<file path="config.mk">
export PLATFORM = asap7
export DESIGN_NAME = mem_access_unit
export DESIGN_NICKNAME = d
export VERILOG_FILES = /design/src/rtl/mem_pkg.sv /design/src/rtl/mem_load_align.sv /design/src/rtl/mem_access_unit.sv
export SDC_FILE = /design/constraint.sdc
export NUM_CORES = 1
export LEC_CHECK = 0
export ABC_AREA = 1
export BUFFER_PORTS_ARGS = -buffer_cell BUFx4_ASAP7_75t_R
export CAP_MARGIN = 30
export CORE_MARGIN = 1.5
export CORE_UTILIZATION = 45
export CORNER = TC
export CTS_CLUSTER_SIZE = 20
export DETAILED_ROUTE_END_ITERATION = 6
export GPL_TIMING_DRIVEN = 0
export PLACE_DENSITY = 0.81
export SYNTH_ARGS = -nofsm -noshare
export SYNTH_HDL_FRONTEND = slang
export SYNTH_HIERARCHICAL = 1
export SYNTH_MINIMUM_KEEP_SIZE = 0
export SYNTH_SLANG_ARGS = --single-unit
</file>
<file path="constraint.sdc">
# times in ps, capacitances in fF
create_clock -name clk -period 695 [get_ports clk]
set_clock_uncertainty 10 [all_clocks]
set_input_delay 139 -clock clk [delete_from_list [all_inputs] [get_ports clk]]
set_output_delay 139 -clock clk [all_outputs]
set_load 1 [all_outputs]
</file>
<file path="src/rtl/mem_pkg.sv">
// Shared FSM state type, access-size encodings and lane helpers for the data memory access unit.
package mem_pkg;

   localparam int unsigned MAX_WAIT_DEFAULT = 15;

   localparam logic [1:0] MEM_SIZE_BYTE = 2'b00;
   localparam logic [1:0] MEM_SIZE_HALF = 2'b01;
   localparam logic [1:0] MEM_SIZE_WORD = 2'b10;

   typedef enum logic [1:0] {
      ST_IDLE = 2'b00,
      ST_WAIT = 2'b01,
      ST_DONE = 2'b10
   } mem_state_e;

   // Address bits below the access size are forced to zero.
   function automatic logic [1:0] eff_lo(input logic [1:0] size, input logic [1:0] lo);
      case (size)
         MEM_SIZE_BYTE: eff_lo = lo;
         MEM_SIZE_HALF: eff_lo = {lo[1], 1'b0};
         default:       eff_lo = 2'b00;
      endcase
   endfunction

   function automatic logic [3:0] byte_en(input logic [1:0] size, input logic [1:0] lo);
      case (size)
         MEM_SIZE_BYTE: byte_en = 4'b0001 << lo;
         MEM_SIZE_HALF: byte_en = 4'b0011 << lo;
         default:       byte_en = 4'b1111;
      endcase
   endfunction

   function automatic logic [31:0] store_lanes(input logic [1:0] size, input logic [31:0] data);
      case (size)
         MEM_SIZE_BYTE: store_lanes = {4{data[7:0]}};
         MEM_SIZE_HALF: store_lanes = {2{data[15:0]}};
         default:       store_lanes = data;
      endcase
   endfunction

endpackage

</file>
<file path="src/rtl/mem_load_align.sv">
// Selects the addressed lane of a read word and sign- or zero-extends it to 32 bits.
module mem_load_align
   import mem_pkg::*;
(
   input  logic [31:0] rdata,
   input  logic [1:0]  addr_lo,
   input  logic [1:0]  size,
   input  logic        sign_ext,
   output logic [31:0] data
);

   logic [7:0]  byte_lane;
   logic [15:0] half_lane;

   always_comb begin
      byte_lane = rdata[7:0];
      case (addr_lo)
         2'b00: byte_lane = rdata[7:0];
         2'b01: byte_lane = rdata[15:8];
         2'b10: byte_lane = rdata[23:16];
         2'b11: byte_lane = rdata[31:24];
         default: byte_lane = rdata[7:0];
      endcase
      half_lane = addr_lo[1] ? rdata[31:16] : rdata[15:0];
   end

   always_comb begin
      case (size)
         MEM_SIZE_BYTE: data = {{24{sign_ext & byte_lane[7]}}, byte_lane};
         MEM_SIZE_HALF: data = {{16{sign_ext & half_lane[15]}}, half_lane};
         default:       data = rdata;
      endcase
   end

endmodule

</file>
<file path="src/rtl/mem_access_unit.sv">
// MEM-stage data memory access unit: registers load/store requests onto the dmem bus and stalls the pipeline.
// Build option MEM_ALIGN_CHECK_EN rejects misaligned half/word accesses and adds the MisalignM pulse.
//
// state   | meaning
// ST_IDLE | no access in flight; a MEM-stage load/store is issued on the next edge
// ST_WAIT | request on the bus, waiting for dmem_ack or the wait timer to expire
// ST_DONE | one cycle with StallM low so the instruction advances
module mem_access_unit
   import mem_pkg::*;
#(
   parameter int unsigned MAX_WAIT = MAX_WAIT_DEFAULT
) (
   input  logic        clk,
   input  logic        rst_n,
   input  logic        MemReadM,
   input  logic        MemWriteM,
   input  logic [1:0]  MemSizeM,
   input  logic        MemSignedM,
   input  logic [31:0] ALUOutM,
   input  logic [31:0] WriteDataM,
   output logic [31:0] RD,
   output logic        StallM,
   output logic        BusErrM,
`ifdef MEM_ALIGN_CHECK_EN
   output logic        MisalignM,
`endif
   output logic        dmem_req,
   output logic        dmem_we,
   output logic [31:0] dmem_addr,
   output logic [3:0]  dmem_be,
   output logic [31:0] dmem_wdata,
   input  logic [31:0] dmem_rdata,
   input  logic        dmem_ack
);

   localparam int CNT_W = (MAX_WAIT > 2) ? $clog2(MAX_WAIT) : 1;

   mem_state_e       state;
   logic [CNT_W-1:0] wait_cnt;
   logic             op_req;
   logic             misalign;
   logic [1:0]       lo_eff;
   logic             ld_pend;
   logic [1:0]       ld_lo;
   logic [1:0]       ld_size;
   logic             ld_signed;
   logic [31:0]      ld_data;

   assign op_req = MemReadM | MemWriteM;
   assign lo_eff = eff_lo(MemSizeM, ALUOutM[1:0]);
   assign StallM = ((state == ST_IDLE) && op_req) || (state == ST_WAIT);

`ifdef MEM_ALIGN_CHECK_EN
   assign misalign = ((MemSizeM == MEM_SIZE_HALF) && ALUOutM[0]) ||
                     (MemSizeM[1] && (ALUOutM[1:0] != 2'b00));
`else
   assign misalign = 1'b0;
`endif

   mem_load_align u_load_align (
      .rdata    (dmem_rdata),
      .addr_lo  (ld_lo),
      .size     (ld_size),
      .sign_ext (ld_signed),
      .data     (ld_data)
   );

   // Timer loads MAX_WAIT-1 on issue and counts down; terminal count at zero aborts the access.
   always_ff @(posedge clk or negedge rst_n) begin
      if (!rst_n) begin
         state      <= ST_IDLE;
         wait_cnt   <= '0;
         dmem_req   <= 1'b0;
         dmem_we    <= 1'b0;
         dmem_addr  <= '0;
         dmem_be    <= '0;
         dmem_wdata <= '0;
         RD         <= '0;
         BusErrM    <= 1'b0;
         ld_pend    <= 1'b0;
         ld_lo      <= '0;
         ld_size    <= '0;
         ld_signed  <= 1'b0;
      end else begin
         BusErrM <= 1'b0;
         case (state)
            ST_IDLE: begin
               if (op_req) begin
                  if (misalign) begin
                     state <= ST_DONE;
                  end else begin
                     dmem_req   <= 1'b1;
                     dmem_we    <= MemWriteM;
                     dmem_addr  <= {ALUOutM[31:2], 2'b00};
                     dmem_be    <= byte_en(MemSizeM, lo_eff);
                     dmem_wdata <= store_lanes(MemSizeM, WriteDataM);
                     ld_pend    <= ~MemWriteM;
                     ld_lo      <= lo_eff;
                     ld_size    <= MemSizeM;
                     ld_signed  <= MemSignedM;
                     wait_cnt   <= CNT_W'(MAX_WAIT - 1);
                     state      <= ST_WAIT;
                  end
               end
            end
            ST_WAIT: begin
               if (dmem_ack) begin
                  dmem_req <= 1'b0;
                  dmem_we  <= 1'b0;
                  if (ld_pend) RD <= ld_data;
                  state    <= ST_DONE;
               end else if (wait_cnt == '0) begin
                  dmem_req <= 1'b0;
                  dmem_we  <= 1'b0;
                  BusErrM  <= 1'b1;
                  state    <= ST_DONE;
               end else begin
                  wait_cnt <= wait_cnt - 1'b1;
               end
            end
            ST_DONE: begin
               wait_cnt <= '0;
               state    <= ST_IDLE;
            end
            default: state <= ST_IDLE;
         endcase
      end
   end

`ifdef MEM_ALIGN_CHECK_EN
   always_ff @(posedge clk or negedge rst_n) begin
      if (!rst_n) MisalignM <= 1'b0;
      else        MisalignM <= (state == ST_IDLE) && op_req && misalign;
   end
`endif

endmodule

</file>
# == Word-level counts from Yosys, hierarchy flattened ==
# Cells that the tools add are included.
# totals
output_inout_bits,104
word_cells,68
register_bits,113
# classes
muxes,23
n_eq_ne,11
n_reduce_logical,14
bitwise_logic,4
n_addsub,1
n_shift,2
# ops
op,count
32-bit one-hot mux with 2 select lines,2
8-bit one-hot mux with 4 select lines,1
16-bit 2-to-1 mux,1
4-bit 2-to-1 mux,3
4-bit one-hot mux with 3 select lines,1
"2-bit by 1-bit == test with 1-bit output, second input constant",4
2-bit logical NOT,4
2-bit one-hot mux with 2 select lines,2
4-bit one-hot mux with 2 select lines,1
1-bit 2-to-1 mux,7
"2-bit == test, second input constant",3
2-bit 2-to-1 mux,3
"2-bit != test, second input constant",3
3-bit AND reduction,2
4-bit logical NOT,1
1-bit one-hot mux with 2 select lines,2
2-bit AND reduction,2
4-bit AND reduction,1
"1-bit by 2-bit << shifter with 4-bit output, first input constant",1
"2-bit by 2-bit << shifter with 4-bit output, first input constant",1
"4-bit by 1-bit subtractor with 4-bit output, second input constant",1
"3-bit by 2-bit != test with 1-bit output, second input constant",1
3-bit nonzero test,1
1-bit AND,2
other kinds (5),5

# == Logic depth before layout (Yosys ltp) ==
# depth
word_depth,4
depth_mapped,9
mapped_depth_nobuf,8

# == Cells and area by module ==
# Netlist, hierarchy kept.
# modules_own_cells
module,area_each_um2,cells_per_inst,n_inst,seq_area_each_um2
mem_access_unit,79.082,562,1,42.836
mem_load_align,15.790,136,1,0.000

# == Least setup slack after synthesis ==
# No wires, ideal clock.
# synth_timing
path_kind,input -> output
startpoint,in MemWriteM
endpoint,out StallM
arrival_time_ps,193.9
cell_stages,3
path_slack_ps,352.1
path_cell_list,NOR2x1 -> AO21x1 -> INVx1
# synth_between
elab_chain_cells,3
# synth_rtl
item,line_no,text
from (decl),mem_access_unit.sv:16,"input logic MemWriteM,"
1-bit bitwise OR,mem_access_unit.sv:49,assign op_req = MemReadM | MemWriteM;
1-bit logical AND,mem_access_unit.sv:51,assign StallM = ((state == ST_IDLE) && op_req) || (state == ST_WAIT);
1-bit logical OR,mem_access_unit.sv:51,
to (decl),mem_access_unit.sv:22,"output logic StallM,"
# No other way between the ends.

# == Final worst setup path ==
# layout_timing
startpoint,reg state[1]
endpoint,out StallM
# layout_between
elab_chain_cells,3
# layout_rtl
item,line_no,text
from (decl),mem_access_unit.sv:38,mem_state_e state;
from (signal assigned),mem_access_unit.sv:71,state <= ST_IDLE;
from (signal assigned),mem_access_unit.sv:90,state <= ST_DONE;
from (signal assigned),mem_access_unit.sv:102,state <= ST_WAIT;
2-bit logical NOT,mem_access_unit.sv:51,
1-bit logical AND,mem_access_unit.sv:51,
1-bit logical OR *,mem_access_unit.sv:51,
# Every way passes the cells marked *; elsewhere a longest branch is shown, timed or not.

==> summary.md <==
| Metric | Value |
|---|---|
| Post-place setup slack | `approximately 300 ps` |
| Part of the cycle the worst path needs | `between 50 and 60%` |
| Crit Path Class | `flop to primary output` |
| End of the worst hold path | `dmem_wdata[9]$_DFFE_PN0P_` |
| Pin count of the biggest net entering global routing | `114` |
| Clock buffer count from CTS | `17` |
| Hpwl dp | `1.812 mm` |
| First-pass GRT wire length | `3.556 mm` |
| Worst setup margin | `294.0 ps` |
| Final #Nets | `roughly 1100` |
| Cts repair resizes | `0` |
| Synth cell types | `29` |
| RSZ-0062 raised after global routing | `false` |
| Pwr Density | `~10000 mW/mm²` |
| Layout cell share with drive strength beyond 1 | `roughly 32%` |
| # port buffers | `between 200 and 250` |
| ANT nets after route | `0` |
| Fillers | `~1100` |
| M4 WL | `between 300 and 400 µm` |
| Hold buffers post-CTS | `0` |
| R2R cell count | `9` |
| Synth Flop Type | `DFFASRHQNx1` |
| Reg area | `42.84 µm²` |
| Max clock buf depth | `2` |
| Setup TNS | `0 ps` |
| Syn avg cell area | `around 0.14 µm²` |
| Final hold slack | `between 40 and 50 ps` |
| Rel. slew slack | `between 9 and 10%` |
| Most frequent cells in the layout | `BUFx4, INVx1, DFFASRHQNx1, TIEHIx1, AO21x1` |
| Core region area | `between 200 and 250 µm²` |
| Status | `finished clean` |
| Commonest non-fill, non-tap cell in the layout | `BUFx4` |
| Synthesized flop and latch total | `between 100 and 150` |
| Vias in the first global route | `between 6000 and 7000` |
| Vias/cell | `between 6 and 7` |
| WL M3 | `roughly 1.0 mm` |
| Share of flip-flops with an asynchronous set or reset | `100.0%` |
| Die Y | `17.52 µm` |
| WL M2 | `801 µm` |
| DR DRC count | `0` |
| R2r setup slk | `roughly 380 ps` |
| Peak supply drop | `approximately 0.0026 V` |
| Cell Area, Synth | `~95 µm²` |
| Site Rows | `53` |
| Worst hold start | `dmem_wdata[9]$_DFFE_PN0P_` |
| Overall routed net length | `roughly 2.3 mm` |
| CP top delay family | `flip-flops` |
| H-Tree Depth | `4` |
| Die span in x | `roughly 18 µm` |
| CP Buf/Inv Count | `3` |
| Worst Hold Depth | `1` |
| Reg clk slew, reported paths | `16 ps` |
| Minimum clock period | `roughly 400 ps` |
| Max-cap viol count | `0` |
| CP max FO | `4` |
| Gpl congestion | `between 0.6 and 0.7` |
| Worst Tran Pin Value | `290.8 ps` |
| Design Area, Final | `around 130 µm²` |
| CTS sink count | `around 110` |
| DR WL/cell | `between 1.5 and 2 µm` |
| Final hold viol count | `0` |
| Slew Limit Fails | `0` |
| Critical path, cell by cell | `INVx4 > AO21x1 > INVx1 > BUFx4` |
| Grt total ovfl | `0` |
| Max Freq | `between 2000 and 2500 MHz` |
| Critical path launch point type | `flop` |
| Slowest-stage cell, CP | `DFFASRHQNx1` |
| Setup violators final | `0` |
| RR Endpoint | `RD[31]$_DFFE_PN0P_` |
| Post-CTS setup repair buffer count | `0` |
| CP endpoint kind | `primary output` |
| Clock Latency Late Sink | `83 ps` |
| Area Overhead vs Synth | `35.84%` |
| Synthesized instance count | `between 600 and 700` |
| Leakage Power | `about 94 nW` |
| Starting Density | `a little under half` |
| Crit-path max cell delay | `86 ps` |
| CTS tree | `built` |
| DP Area | `roughly 120 µm²` |
| Multi-input logic area | `a little over 40 µm²` |
| 1st-iter DRT viols | `106` |
| Post-synthesis sequential area ratio | `between 40% and 50%` |
| Worst EP arrival | `between 200 and 300 ps` |
| Reg2reg start | `ld_lo[1]$_DFFE_PN0P_` |
| Die footprint | `approximately 310 µm²` |
| Hold crit path type | `flop to flop` |
| Gr usage total | `under 10%` |
| Root buffer cell | `BUFx4` |
| Req. time, crit path | `546 ps` |
| DR pass1 iterations | `4` |
| Syn. warnings | `33` |
| # diodes | `0` |
| Via count | `7109` |
| Top-Level Pins | `about 210` |
## Yosys cell counts (6+ instances only)
cell	count	area, µm²
DFFASRHQNx1	113	42.84
AOI22x1	25	3.645
AND2x2	18	1.575
BUFx12f	6	1.575
AOI21x1	12	1.400
OA21x2	18	1.837
BUFx2	20	1.458
NAND2x1	67	5.861
OAI21x1	13	1.516
BUFx3	7	0.6124
AO21x1	106	9.273
NAND3x1	13	2.085
NAND2x2	7	1.021
INVx1	140	6.124
NOR2x1	92	8.048
NAND3x2	9	2.624
## registers in the layout, indices dropped and copies added, names as in the netlist
register / cells
dmem_wdata: 32
dmem_we: 1
BusErrM: 1
dmem_be: 4
state: 2
dmem_req: 1
wait_cnt: 4
dmem_addr: 30
ld_size: 2
ld_pend: 1
RD: 32
ld_lo: 2
ld_signed: 1
## layout make-up
| class | instances | area share [%] |
|---|---|---|
| Buffer | 35 | 3.055 |
| Clock buffer | 18 | 2.772 |
| Clock inverter | 13 | 1.301 |
| Inverter | 145 | 5.046 |
| Multi-Input combinational cell | 403 | 32.21 |
| Sequential cell | 113 | 33.24 |
| Tap cell | 106 | 2.398 |
| Tie cell | 115 | 3.903 |
| Timing Repair Buffer | 203 | 16.08 |
## how the worst max path moves through the flow
stage                                    start      to  slack (ps)  depth (start not counted)
after floorplan                      MemWriteM  StallM         352                          3
after global placement               MemWriteM  StallM         301                          5
after detailed placement             MemWriteM  StallM         301                          5
after CTS                 state[1]$_DFFE_PN0P_  StallM         291                          4
after global routing      state[1]$_DFFE_PN0P_  StallM         284                          4
final                     state[1]$_DFFE_PN0P_  StallM         294                          4
## cell families after synthesis
kind of cell           Yosys count  synth area share, %
AO/OA/AOI/OAI                  179                19.26
XOR/XNOR                         2               0.3381
buffers and inverters          180                11.00
flip-flops                     113                45.15
other                            2              0.09221
AND/OR/NAND/NOR                222                24.16
## worst reg2reg max path: cells and delay by family, from the launching register on
| family | cells | stage delay, ps |
|---|---|---|
| AO/OA/AOI/OAI | 2 | 59 |
| buffers and inverters | 3 | 106 |
| flip-flops | 1 | 55 |
| AND/OR/NAND/NOR | 4 | 68 |
## metal layers
| layer | up-vias | part of all wire, % | GRT usage, % |
|---|---|---|---|
| M1 | 2706 | - | - |
| M2 | 3787 | 35 | 19.56 |
| M3 | 497 | 44 | 16.61 |
| M4 | 119 | 16 | 6.342 |
| M5 | 0 | 5.1 | 3.046 |
| M6 | 0 | 0 | 0 |
| M7 | - | 0 | 0 |
## power breakdown
part	internal (mW)	switching, mW	total (mW)
Combinational	0.354	0.331	0.685
Sequential	0.325	0.0704	0.395
Clock	0.117	0.0946	0.211
## per-stage QoR
| stage | util, % | power [mW] | std cells |
|---|---|---|---|
| 2_1_floorplan | - | 0.8604 | 811 |
| 5_1_grt | 62.23 | 1.343 | 1151 |
| 3_3_place_gp | 59.69 | 1.080 | 1120 |
| 6_report | 62.23 | 1.291 | 1151 |
| 4_1_cts | 62.23 | 1.299 | 1151 |
| 3_5_place_dp | 59.69 | 1.087 | 1120 |
Note: power is estimated with default switching activity, not from simulation.
